`src/rtl/handshake_scenario_monitor_pkg.sv`:
```
`default_nettype none
// +----------------------------------------------------------------------+
// | handshake_mon_pkg : shared types, indices and helpers for the monitor |
// | Revision: 1.0                                                         |
// +----------------------------------------------------------------------+
package handshake_mon_pkg;

  typedef enum logic [1:0] {
    S_IDLE   = 2'd0,
    S_WAIT   = 2'd1,
    S_ACTIVE = 2'd2
  } trk_state_e;

  localparam int SCN_FULL_TP      = 0;
  localparam int SCN_BACKPRESSURE = 1;
  localparam int SCN_STARVED      = 2;
  localparam int SCN_SIMULT       = 3;
  localparam int SCN_ALTERNATE    = 4;
  localparam int SCN_BURST_IDLE   = 5;
  localparam int NUM_SCN          = 6;

  localparam logic [2:0] SEL_XFER  = 3'd0;
  localparam logic [2:0] SEL_PKT   = 3'd1;
  localparam logic [2:0] SEL_STALL = 3'd2;
  localparam logic [2:0] SEL_MAXW  = 3'd3;
  localparam logic [2:0] SEL_PERR  = 3'd4;

  // Saturating increment of a w-bit value carried in 32 bits (w <= 32).
  function automatic logic [31:0] sat_inc(input logic [31:0] v, input int unsigned w);
    logic [31:0] max_v;
    max_v = 32'hFFFF_FFFF >> (32 - w);
    return (v >= max_v) ? v : v + 32'd1;
  endfunction

endpackage
`default_nettype wire

```
`src/rtl/handshake_scenario_monitor_if.sv`:
```
`default_nettype none
// +----------------------------------------------------------------------+
// | handshake_scenario_monitor_if : bundle of per-channel valid/ready/last|
// | Revision: 1.0                                                         |
// +----------------------------------------------------------------------+
interface handshake_scenario_monitor_if #(
  parameter int NUM_CH = 4
) ();
  logic [NUM_CH-1:0] valid;
  logic [NUM_CH-1:0] ready;
  logic [NUM_CH-1:0] last;

  modport master (output valid, ready, last);
  modport slave  (input  valid, ready, last);
endinterface
`default_nettype wire

```
`src/rtl/handshake_scenario_monitor_tracker.sv`:
```
`default_nettype none
// +----------------------------------------------------------------------+
// | hs_channel_tracker : one channel's FSM, run counters, stats and hits  |
// | Revision: 1.0                                                         |
// +----------------------------------------------------------------------+
module hs_channel_tracker
  import handshake_mon_pkg::*;
#(
  parameter int CNT_W     = 16,
  parameter int BURST_LEN = 5,
  parameter int WAIT_LEN  = 2,
  parameter int IDLE_LEN  = 5
) (
  input  logic               clk,
  input  logic               rst,
  input  logic               clear,
  input  logic               valid,
  input  logic               ready,
  input  logic               last,
  output logic [NUM_SCN-1:0] hit,
  output logic               proto_err,
  output logic [CNT_W-1:0]   xfer_cnt,
  output logic [CNT_W-1:0]   pkt_cnt,
  output logic [CNT_W-1:0]   stall_cnt,
  output logic [CNT_W-1:0]   max_wait,
  output logic [CNT_W-1:0]   perr_cnt
);

  localparam logic [CNT_W-1:0] c_burst_len = CNT_W'(BURST_LEN);
  localparam logic [CNT_W-1:0] c_wait_len  = CNT_W'(WAIT_LEN);
  localparam logic [CNT_W-1:0] c_idle_len  = CNT_W'(IDLE_LEN);

  function automatic logic [CNT_W-1:0] inc(input logic [CNT_W-1:0] v);
    logic [31:0] t;
    t = sat_inc(32'(v), CNT_W);
    return t[CNT_W-1:0];
  endfunction

  trk_state_e         state_q, state_d;
  logic               pp_xfer_q, pp_xfer_d;
  logic               burst_seen_q, burst_seen_d;
  logic [CNT_W-1:0]   xfer_run_q, xfer_run_d;
  logic [CNT_W-1:0]   stall_run_q, stall_run_d;
  logic [CNT_W-1:0]   starve_run_q, starve_run_d;
  logic [CNT_W-1:0]   idle_run_q, idle_run_d;
  logic [CNT_W-1:0]   xfer_cnt_q, xfer_cnt_d;
  logic [CNT_W-1:0]   pkt_cnt_q, pkt_cnt_d;
  logic [CNT_W-1:0]   stall_cnt_q, stall_cnt_d;
  logic [CNT_W-1:0]   max_wait_q, max_wait_d;
  logic [CNT_W-1:0]   perr_cnt_q, perr_cnt_d;
  logic [NUM_SCN-1:0] hit_q, hit_d;
  logic               proto_err_q, proto_err_d;

  logic is_xfer, is_stall, is_starve, prev_none, perr_ev;

  always_comb begin
    is_xfer   = valid & ready;
    is_stall  = valid & ~ready;
    is_starve = ~valid & ready;
    // Previous cycle was NONE exactly when a !valid run is open but no starve run is.
    prev_none = (idle_run_q != '0) && (starve_run_q == '0);
    perr_ev   = (state_q == S_WAIT) && !valid;

    state_d = S_IDLE;
    if (is_xfer) begin
      state_d = S_ACTIVE;
    end else if (is_stall) begin
      state_d = S_WAIT;
    end
    pp_xfer_d = (state_q == S_ACTIVE);

    xfer_run_d   = is_xfer   ? inc(xfer_run_q)   : '0;
    stall_run_d  = is_stall  ? inc(stall_run_q)  : '0;
    starve_run_d = is_starve ? inc(starve_run_q) : '0;
    idle_run_d   = !valid    ? inc(idle_run_q)   : '0;

    // A long enough burst stays armed through the following !valid cycles only.
    burst_seen_d = is_xfer ? (xfer_run_d >= c_burst_len) : (!valid && burst_seen_q);

    hit_d = hit_q;
    if (is_xfer && (xfer_run_d >= c_burst_len))  hit_d[SCN_FULL_TP]      = 1'b1;
    if (is_xfer && (stall_run_q >= c_wait_len))  hit_d[SCN_BACKPRESSURE] = 1'b1;
    if (is_xfer && (starve_run_q >= c_wait_len)) hit_d[SCN_STARVED]      = 1'b1;
    if (is_xfer && prev_none)                    hit_d[SCN_SIMULT]       = 1'b1;
    if (is_xfer && (state_q != S_ACTIVE) && pp_xfer_q) hit_d[SCN_ALTERNATE] = 1'b1;
    if (!valid && burst_seen_q && (idle_run_d == c_idle_len)) hit_d[SCN_BURST_IDLE] = 1'b1;

    xfer_cnt_d  = is_xfer          ? inc(xfer_cnt_q)  : xfer_cnt_q;
    pkt_cnt_d   = (is_xfer && last) ? inc(pkt_cnt_q)  : pkt_cnt_q;
    stall_cnt_d = is_stall         ? inc(stall_cnt_q) : stall_cnt_q;
    max_wait_d  = (is_stall && (stall_run_d > max_wait_q)) ? stall_run_d : max_wait_q;
    perr_cnt_d  = perr_ev          ? inc(perr_cnt_q)  : perr_cnt_q;
    proto_err_d = proto_err_q | perr_ev;

    if (clear) begin
      state_d      = S_IDLE;
      pp_xfer_d    = 1'b0;
      burst_seen_d = 1'b0;
      xfer_run_d   = '0;
      stall_run_d  = '0;
      starve_run_d = '0;
      idle_run_d   = '0;
      hit_d        = '0;
      xfer_cnt_d   = '0;
      pkt_cnt_d    = '0;
      stall_cnt_d  = '0;
      max_wait_d   = '0;
      perr_cnt_d   = '0;
      proto_err_d  = 1'b0;
    end
  end

  always_ff @(posedge clk) begin
    if (rst) begin
      state_q      <= S_IDLE;
      pp_xfer_q    <= 1'b0;
      burst_seen_q <= 1'b0;
      xfer_run_q   <= '0;
      stall_run_q  <= '0;
      starve_run_q <= '0;
      idle_run_q   <= '0;
      hit_q        <= '0;
      xfer_cnt_q   <= '0;
      pkt_cnt_q    <= '0;
      stall_cnt_q  <= '0;
      max_wait_q   <= '0;
      perr_cnt_q   <= '0;
      proto_err_q  <= 1'b0;
    end else begin
      state_q      <= state_d;
      pp_xfer_q    <= pp_xfer_d;
      burst_seen_q <= burst_seen_d;
      xfer_run_q   <= xfer_run_d;
      stall_run_q  <= stall_run_d;
      starve_run_q <= starve_run_d;
      idle_run_q   <= idle_run_d;
      hit_q        <= hit_d;
      xfer_cnt_q   <= xfer_cnt_d;
      pkt_cnt_q    <= pkt_cnt_d;
      stall_cnt_q  <= stall_cnt_d;
      max_wait_q   <= max_wait_d;
      perr_cnt_q   <= perr_cnt_d;
      proto_err_q  <= proto_err_d;
    end
  end

  assign hit       = hit_q;
  assign proto_err = proto_err_q;
  assign xfer_cnt  = xfer_cnt_q;
  assign pkt_cnt   = pkt_cnt_q;
  assign stall_cnt = stall_cnt_q;
  assign max_wait  = max_wait_q;
  assign perr_cnt  = perr_cnt_q;

endmodule
`default_nettype wire

```
`src/rtl/handshake_scenario_monitor.sv`:
```
`default_nettype none
// +----------------------------------------------------------------------+
// | handshake_scenario_monitor : NUM_CH channel trackers + registered read|
// | Revision: 1.0                                                         |
// +----------------------------------------------------------------------+
module handshake_scenario_monitor
  import handshake_mon_pkg::*;
#(
  parameter int NUM_CH    = 4,
  parameter int CNT_W     = 16,
  parameter int BURST_LEN = 5,
  parameter int WAIT_LEN  = 2,
  parameter int IDLE_LEN  = 5
) (
  input  logic                        clk,
  input  logic                        rst,
  handshake_scenario_monitor_if.slave mon,
  input  logic                        clear,
  input  logic [$clog2(NUM_CH)-1:0]   rd_ch,
  input  logic [2:0]                  rd_sel,
  output logic [CNT_W-1:0]            rd_data,
  output logic [NUM_CH*NUM_SCN-1:0]   hit,
  output logic [NUM_CH-1:0]           proto_err
);

  localparam int CH_W = $clog2(NUM_CH);

  logic [NUM_CH-1:0][CNT_W-1:0] sel_val;
  logic [CNT_W-1:0]             rd_data_q, rd_data_d;

  for (genvar c = 0; c < NUM_CH; c++) begin : g_ch
    logic [CNT_W-1:0] xfer_cnt, pkt_cnt, stall_cnt, max_wait, perr_cnt;
    logic [CNT_W-1:0] ch_val;

    hs_channel_tracker #(
      .CNT_W     (CNT_W),
      .BURST_LEN (BURST_LEN),
      .WAIT_LEN  (WAIT_LEN),
      .IDLE_LEN  (IDLE_LEN)
    ) u_trk (
      .clk       (clk),
      .rst       (rst),
      .clear     (clear),
      .valid     (mon.valid[c]),
      .ready     (mon.ready[c]),
      .last      (mon.last[c]),
      .hit       (hit[c*NUM_SCN +: NUM_SCN]),
      .proto_err (proto_err[c]),
      .xfer_cnt  (xfer_cnt),
      .pkt_cnt   (pkt_cnt),
      .stall_cnt (stall_cnt),
      .max_wait  (max_wait),
      .perr_cnt  (perr_cnt)
    );

    always_comb begin
      ch_val = '0;
      case (rd_sel)
        SEL_XFER:  ch_val = xfer_cnt;
        SEL_PKT:   ch_val = pkt_cnt;
        SEL_STALL: ch_val = stall_cnt;
        SEL_MAXW:  ch_val = max_wait;
        SEL_PERR:  ch_val = perr_cnt;
        default:   ch_val = '0;
      endcase
    end

    // Out-of-range rd_ch matches no channel and therefore reads 0.
    assign sel_val[c] = (rd_ch == CH_W'(c)) ? ch_val : '0;
  end

  always_comb begin
    rd_data_d = '0;
    for (int c = 0; c < NUM_CH; c++) begin
      rd_data_d = rd_data_d | sel_val[c];
    end
  end

  always_ff @(posedge clk) begin
    if (rst) begin
      rd_data_q <= '0;
    end else begin
      rd_data_q <= rd_data_d;
    end
  end

  assign rd_data = rd_data_q;

endmodule
`default_nettype wire

```
`src/flat_wrapper.sv`:
```
// flat-port wrapper written by rule: the top's interface ports become plain ports
module handshake_scenario_monitor_flat import handshake_mon_pkg::*;
#(
  parameter int NUM_CH    = 4,
  parameter int CNT_W     = 16,
  parameter int BURST_LEN = 5,
  parameter int WAIT_LEN  = 2,
  parameter int IDLE_LEN  = 5
)
  (clk, rst, clear, rd_ch, rd_sel, rd_data, hit, proto_err, mon_valid, mon_ready, mon_last);
  handshake_scenario_monitor_if #(.NUM_CH(NUM_CH)) mon_i ();
  input  logic clk;
  input  logic rst;
  input  logic clear;
  input  logic [$clog2(NUM_CH)-1:0] rd_ch;
  input  logic [2:0] rd_sel;
  output logic [CNT_W-1:0] rd_data;
  output logic [NUM_CH*NUM_SCN-1:0] hit;
  output logic [NUM_CH-1:0] proto_err;
  input wire logic [$bits(mon_i.valid)-1:0] mon_valid;
  input wire logic [$bits(mon_i.ready)-1:0] mon_ready;
  input wire logic [$bits(mon_i.last)-1:0] mon_last;
  assign mon_i.valid = mon_valid;
  assign mon_i.ready = mon_ready;
  assign mon_i.last = mon_last;
  handshake_scenario_monitor #(.NUM_CH(NUM_CH), .CNT_W(CNT_W), .BURST_LEN(BURST_LEN), .WAIT_LEN(WAIT_LEN), .IDLE_LEN(IDLE_LEN)) u_core (.clk(clk), .rst(rst), .mon(mon_i), .clear(clear), .rd_ch(rd_ch), .rd_sel(rd_sel), .rd_data(rd_data), .hit(hit), .proto_err(proto_err));
endmodule
```
`config.mk`:
```
export PLATFORM = asap7
export DESIGN_NAME = handshake_scenario_monitor_flat
export DESIGN_NICKNAME = d
export VERILOG_FILES = /design/src/rtl/handshake_scenario_monitor_pkg.sv /design/src/rtl/handshake_scenario_monitor_if.sv /design/src/rtl/handshake_scenario_monitor_tracker.sv /design/src/rtl/handshake_scenario_monitor.sv /design/src/flat_wrapper.sv
export SDC_FILE = /design/constraint.sdc
export NUM_CORES = 2
export LEC_CHECK = 0
export ABC_AREA = 1
export ABC_CLOCK_PERIOD_IN_PS = 620
export BUFFER_PORTS_ARGS = -buffer_cell BUFx4_ASAP7_75t_R
export CAP_MARGIN = 20
export CELL_PAD_IN_SITES_DETAIL_PLACEMENT = 0
export CELL_PAD_IN_SITES_GLOBAL_PLACEMENT = 2
export CORE_ASPECT_RATIO = 1.1
export CORE_MARGIN = 1
export CORE_UTILIZATION = 42
export CORNER = TC
export DETAILED_ROUTE_END_ITERATION = 16
export GPL_ROUTABILITY_DRIVEN = 1
export PLACE_DENSITY = 0.84
export SLEW_MARGIN = 40
export SYNTH_ARGS = -nofsm -noshare
export SYNTH_HDL_FRONTEND = slang
export SYNTH_HIERARCHICAL = 1
export SYNTH_MINIMUM_KEEP_SIZE = 0
export SYNTH_SLANG_ARGS = --single-unit
```
`constraint.sdc`:
```
# times in ps, capacitances in fF
create_clock -name clk -period 620 [get_ports clk]
set_clock_uncertainty 5 [all_clocks]
set_input_delay 62 -clock clk [delete_from_list [all_inputs] [get_ports clk]]
set_output_delay 62 -clock clk [all_outputs]
set_load 0.5 [all_outputs]
```
==> impl_summary.md <==
Outcome
The run finished with clean final reports.

Floorplanning
The die boundary height is between 40 and 50 um. 64 I/O pins were placed. The die boundary width is around 38 um.

The region available for standard cell placement spans 1404 um2. The effective utilization at floorplan is 0.4240. The standard-cell row count is 145. The area enclosed by the die boundary is 1572 um2.

Detailed routing
In the routed layout, each cell is associated on average with a via count of 7.073. The count of TritonRoute iterations in the first routing pass is 4. After the first detailed-routing iteration, the DRC count stood at 634. For this block, the via count after detailed routing is 38.71k. For this run, design rule violations remaining after detail routing come to 0.

The final routed wirelength across all metal layers is between 10000 and 15000 um. The remaining antenna violation count after routing is 0. The post-detailed-route wirelength per cell is 2.206 um.

Synthesis
After synthesis, the netlist uses 43 different library cells. The synthesized area is 595.3 um2. The total nets after synthesis is 5118. The count of warnings emitted by yosys is 37. The number of standard cells after synthesis is 5098.

For this run, the register share of the synthesized area comes to 0.3116. The synthesized design contains 636 register bits. The average cell area after synthesis is 0.1168 um2.

Flow run
The max-cap violation count is 0.

Placed design
The post-placement cell count is roughly 5.4k. Routability-driven placement finished with a final weighted congestion of 0.5684. The count of input and output buffers is 63. The wire-length estimate of the detail-placed layout is 9157 um.

Clock tree
TritonCTS built the clock tree. Clock latency on the worst-skew pair, taken at its later pin, is 101 ps. Clock-pin slew was measured on the worst setup and hold paths at 17 ps. The master cell of the clock root buffer is BUFx8_ASAP7_75t_R. In this run the number of H-tree levels came out at 2. CTS saw between 600 and 700 sinks. TritonCTS created 40 clock buffers. The maximum root-to-sink buffer count is 3.

Worst hold path
The worst hold path terminates at u_core/rd_data[10]. In this run the worst hold path is classified as in2reg. The worst hold path was traced through 2 stages. The startpoint of the tightest hold check path is rst.

STA
The count of final max-slew check failures is 0. Derived from the worst setup path, the maximum achievable clock frequency is 1887 MHz. In the finished design, the share of the clock period the worst path needs comes to 0.8548. For the pin with the worst max-slew slack, the measured transition is 173.3 ps.

The worst hold slack after final layout is between 15 and 20 ps. The worst path needs 530.0 ps of the cycle, external delays included. Setup repair after global routing left no endpoint under its margin. The total negative slack for setup checks is 0 ps. The final setup violation count is 0.

The worst relative slew slack is 0.4586. The final hold violation count is 0.

Setup path
The startpoint of the worst setup timing path is u_core/g_ch[0].u_trk/stall_run_q[12]. STA classifies the critical path endpoint as a flip-flop. The worst setup path is of the reg2reg kind. The capture point of the worst reg-to-reg path is u_core/g_ch[0].u_trk/max_wait[5].

Setup slack on the worst reg-to-reg path comes out at 90 ps. Data on the critical path arrives at its endpoint at 605 ps. The largest fanout on the critical path is 15.

STA classifies the critical path startpoint as a flip-flop. The endpoint required time on the critical path is 695 ps. The startpoint of the lowest-slack register-to-register path is u_core/g_ch[0].u_trk/stall_run_q[12].

The depth of the most critical reg-to-reg path is 14.

Pwr
Power spread over the standard cell area amounts to 5141 nW/um2. The standby leakage power is between 500 and 600 nW. The worst-case IR drop observed on VDD is around 0.0027 V.

Cells and area
The share of post-route cells with drive strength above 1 is 0.1830. In the final design database the tool counted approximately 5.1k nets. The layout-stage area growth over the synthesis result is 4.019%. The non-filler instance count after layout is 5472. The filler cells instantiated in the layout total 7316. 0 antenna diodes ended up in the layout.

Global route
Entering global routing, the biggest net connects between 80 and 90 pins. The first-pass GRT wire length is 18750 um. In the global route stage, overall resource usage came out at 0.09126. The via count of the first global-routing pass came to 36.12k. The total overflow left after global routing is 0.
## cell type report
type	instances	area, um2	share of cell area
Tap cell	363	10.59	0.01710
Sequential cell	636	185.5	0.2995
Inverter	1004	44.48	0.07184
Multi-Input combinational cell	3293	350.2	0.5656
Timing Repair Buffer	112	11.77	0.01900
Clock inverter	6	0.6853	0.001107
Clock buffer	58	15.98	0.02581
## metrics by stage
step / setup WS [ps] / area, um2 / power, W / utilization
final: 90.01 / 619.2 / 0.003183 / 0.4411
after global routing: 64.96 / 619.2 / 0.003279 / 0.4411
after CTS: 88.98 / 619.2 / 0.003210 / 0.4411
after detailed placement: 85.24 / 602.2 / 0.002231 / 0.4290
after global placement: 89.36 / 600.8 / 0.002223 / 0.4280
after floorplan: 161.6 / 595.3 / 0.002203 / -
## routing by layer
metal / vias up / routed length (um) / track usage
M7: - / 0 / 0
M1: 16240 / - / -
M6: 0 / 0 / 0
M3: 1035 / 5960 / 0.1903
M2: 21320 / 5345 / 0.2243
M5: 0 / 170 / 0.01075
M4: 107 / 593 / 0.01541
## flip-flops by register name, indices dropped and copies added (netlist names)
signal	cells
u_core/g_ch.u_trk/xfer_cnt	64
u_core/g_ch.u_trk/pp_xfer_q	4
u_core/g_ch.u_trk/starve_run_q	64
u_core/g_ch.u_trk/burst_seen_q	4
u_core/g_ch.u_trk/proto_err	4
u_core/g_ch.u_trk/stall_cnt	64
u_core/g_ch.u_trk/pkt_cnt	64
u_core/g_ch.u_trk/hit	24
u_core/rd_data	16
u_core/g_ch.u_trk/state_q	8
u_core/g_ch.u_trk/max_wait	64
u_core/g_ch.u_trk/stall_run_q	64
u_core/g_ch.u_trk/perr_cnt	64
u_core/g_ch.u_trk/idle_run_q	64
u_core/g_ch.u_trk/xfer_run_q	64
## how the worst max path moves through the flow
stage / end / cells past startpoint
finish: u_core/g_ch[0].u_trk/max_wait[5] / 14
floorplan: u_core/g_ch[0].u_trk/max_wait[9] / 16
CTS: u_core/g_ch[0].u_trk/max_wait[10] / 14
global route: u_core/g_ch[0].u_trk/max_wait[12] / 14
global placement: u_core/g_ch[3].u_trk/max_wait[7] / 15
detailed placement: u_core/g_ch[3].u_trk/max_wait[5] / 15
## cell usage in the layout (no fill, tap or decap), types with 69 or more instances in the layout
cell	n
AND4x1_ASAP7_75t_R	99
NOR2x2_ASAP7_75t_R	103
XOR2x2_ASAP7_75t_R	108
AND3x1_ASAP7_75t_R	371
NAND2x1_ASAP7_75t_R	453
INVx1_ASAP7_75t_R	973
OAI21x1_ASAP7_75t_R	207
DFFHQNx1_ASAP7_75t_R	636
AO21x1_ASAP7_75t_R	201
OA21x2_ASAP7_75t_R	139
AOI21x1_ASAP7_75t_R	301
NAND3x1_ASAP7_75t_R	69
NOR3x1_ASAP7_75t_R	109
AND2x2_ASAP7_75t_R	249
NOR2x1_ASAP7_75t_R	545
## where the power goes
part / leakage, nW / internal [W] / switching [W] / total (W)
sequential: 139 / 0.00127 / 0.0000306 / 0.00130
clock: 25.5 / 0.000545 / 0.000454 / 0.000999
combinational: 404 / 0.000318 / 0.000565 / 0.000883
total: 569 / 0.00213 / 0.00105 / 0.00318
## worst max-delay path: stages, from the launching register on
cell                  delay (ps)
DFFHQNx1_ASAP7_75t_R          84
NOR2x2_ASAP7_75t_R            31
NAND2x2_ASAP7_75t_R           29
NOR2x2_ASAP7_75t_R            28
NAND2x2_ASAP7_75t_R           43
OAI21x1_ASAP7_75t_R           21
OAI21x1_ASAP7_75t_R           32
XOR2x2_ASAP7_75t_R            35
NAND2x1_ASAP7_75t_R           18
NOR2x1_ASAP7_75t_R            19
NAND2x1_ASAP7_75t_R           22
NOR2x1_ASAP7_75t_R            15
OAI21x1_ASAP7_75t_R           76
OAI21x1_ASAP7_75t_R           32
NOR2x2_ASAP7_75t_R            13
## kinds of logic (layout without fill, tap and decap cells)
kind of cell             after synthesis  in the layout  synth area share
buffers and inverters               1169           1180            0.1001
XOR/XNOR                             121            121           0.03267
flip-flops                           636            636            0.3116
adder cells (fa/ha/maj)                3              3         0.0006613
AND/OR/NAND/NOR                     2157           2157            0.3608
AO/OA/AOI/OAI                       1012           1012            0.1943
## synthesized netlist by cell type (all sizes together)
| library cell | instances | share of area |
|---|---|---|
| INV | 1004 | 0.075 |
| NOR2 | 648 | 0.11 |
| DFFHQN | 636 | 0.31 |
| NAND2 | 487 | 0.075 |
| AND3 | 371 | 0.055 |
| AOI21 | 301 | 0.059 |
| AND2 | 264 | 0.040 |
| OAI21 | 207 | 0.041 |
| AO21 | 204 | 0.030 |
| BUF | 165 | 0.025 |
| OA21 | 139 | 0.024 |
| XOR2 | 111 | 0.030 |
| NOR3 | 109 | 0.029 |
| AND4 | 99 | 0.017 |
| NAND3 | 76 | 0.022 |
| AOI22 | 68 | 0.017 |
| OA211 | 43 | 0.0084 |
| OR3 | 37 | 0.0054 |
| AND5 | 29 | 0.0057 |
| AOI211 | 26 | 0.0076 |
| OR4 | 26 | 0.0045 |
| AOI221 | 13 | 0.0045 |
| XNOR2 | 10 | 0.0027 |
| OR2 | 7 | 0.0010 |
| AO31 | 4 | 0.0016 |
| OAI22 | 4 | 0.00098 |
| OR5 | 4 | 0.00078 |
| MAJ | 3 | 0.00066 |
| OA31 | 3 | 0.0011 |
## timing repair
item                                   4_1_cts  5_1_grt
hold buffers                                 4        0
endpoints found under the hold margin        8        0
gates resized for setup                      0        0
setup buffers                                0        0
No activity file was read; power rests on OpenSTA's default activity.
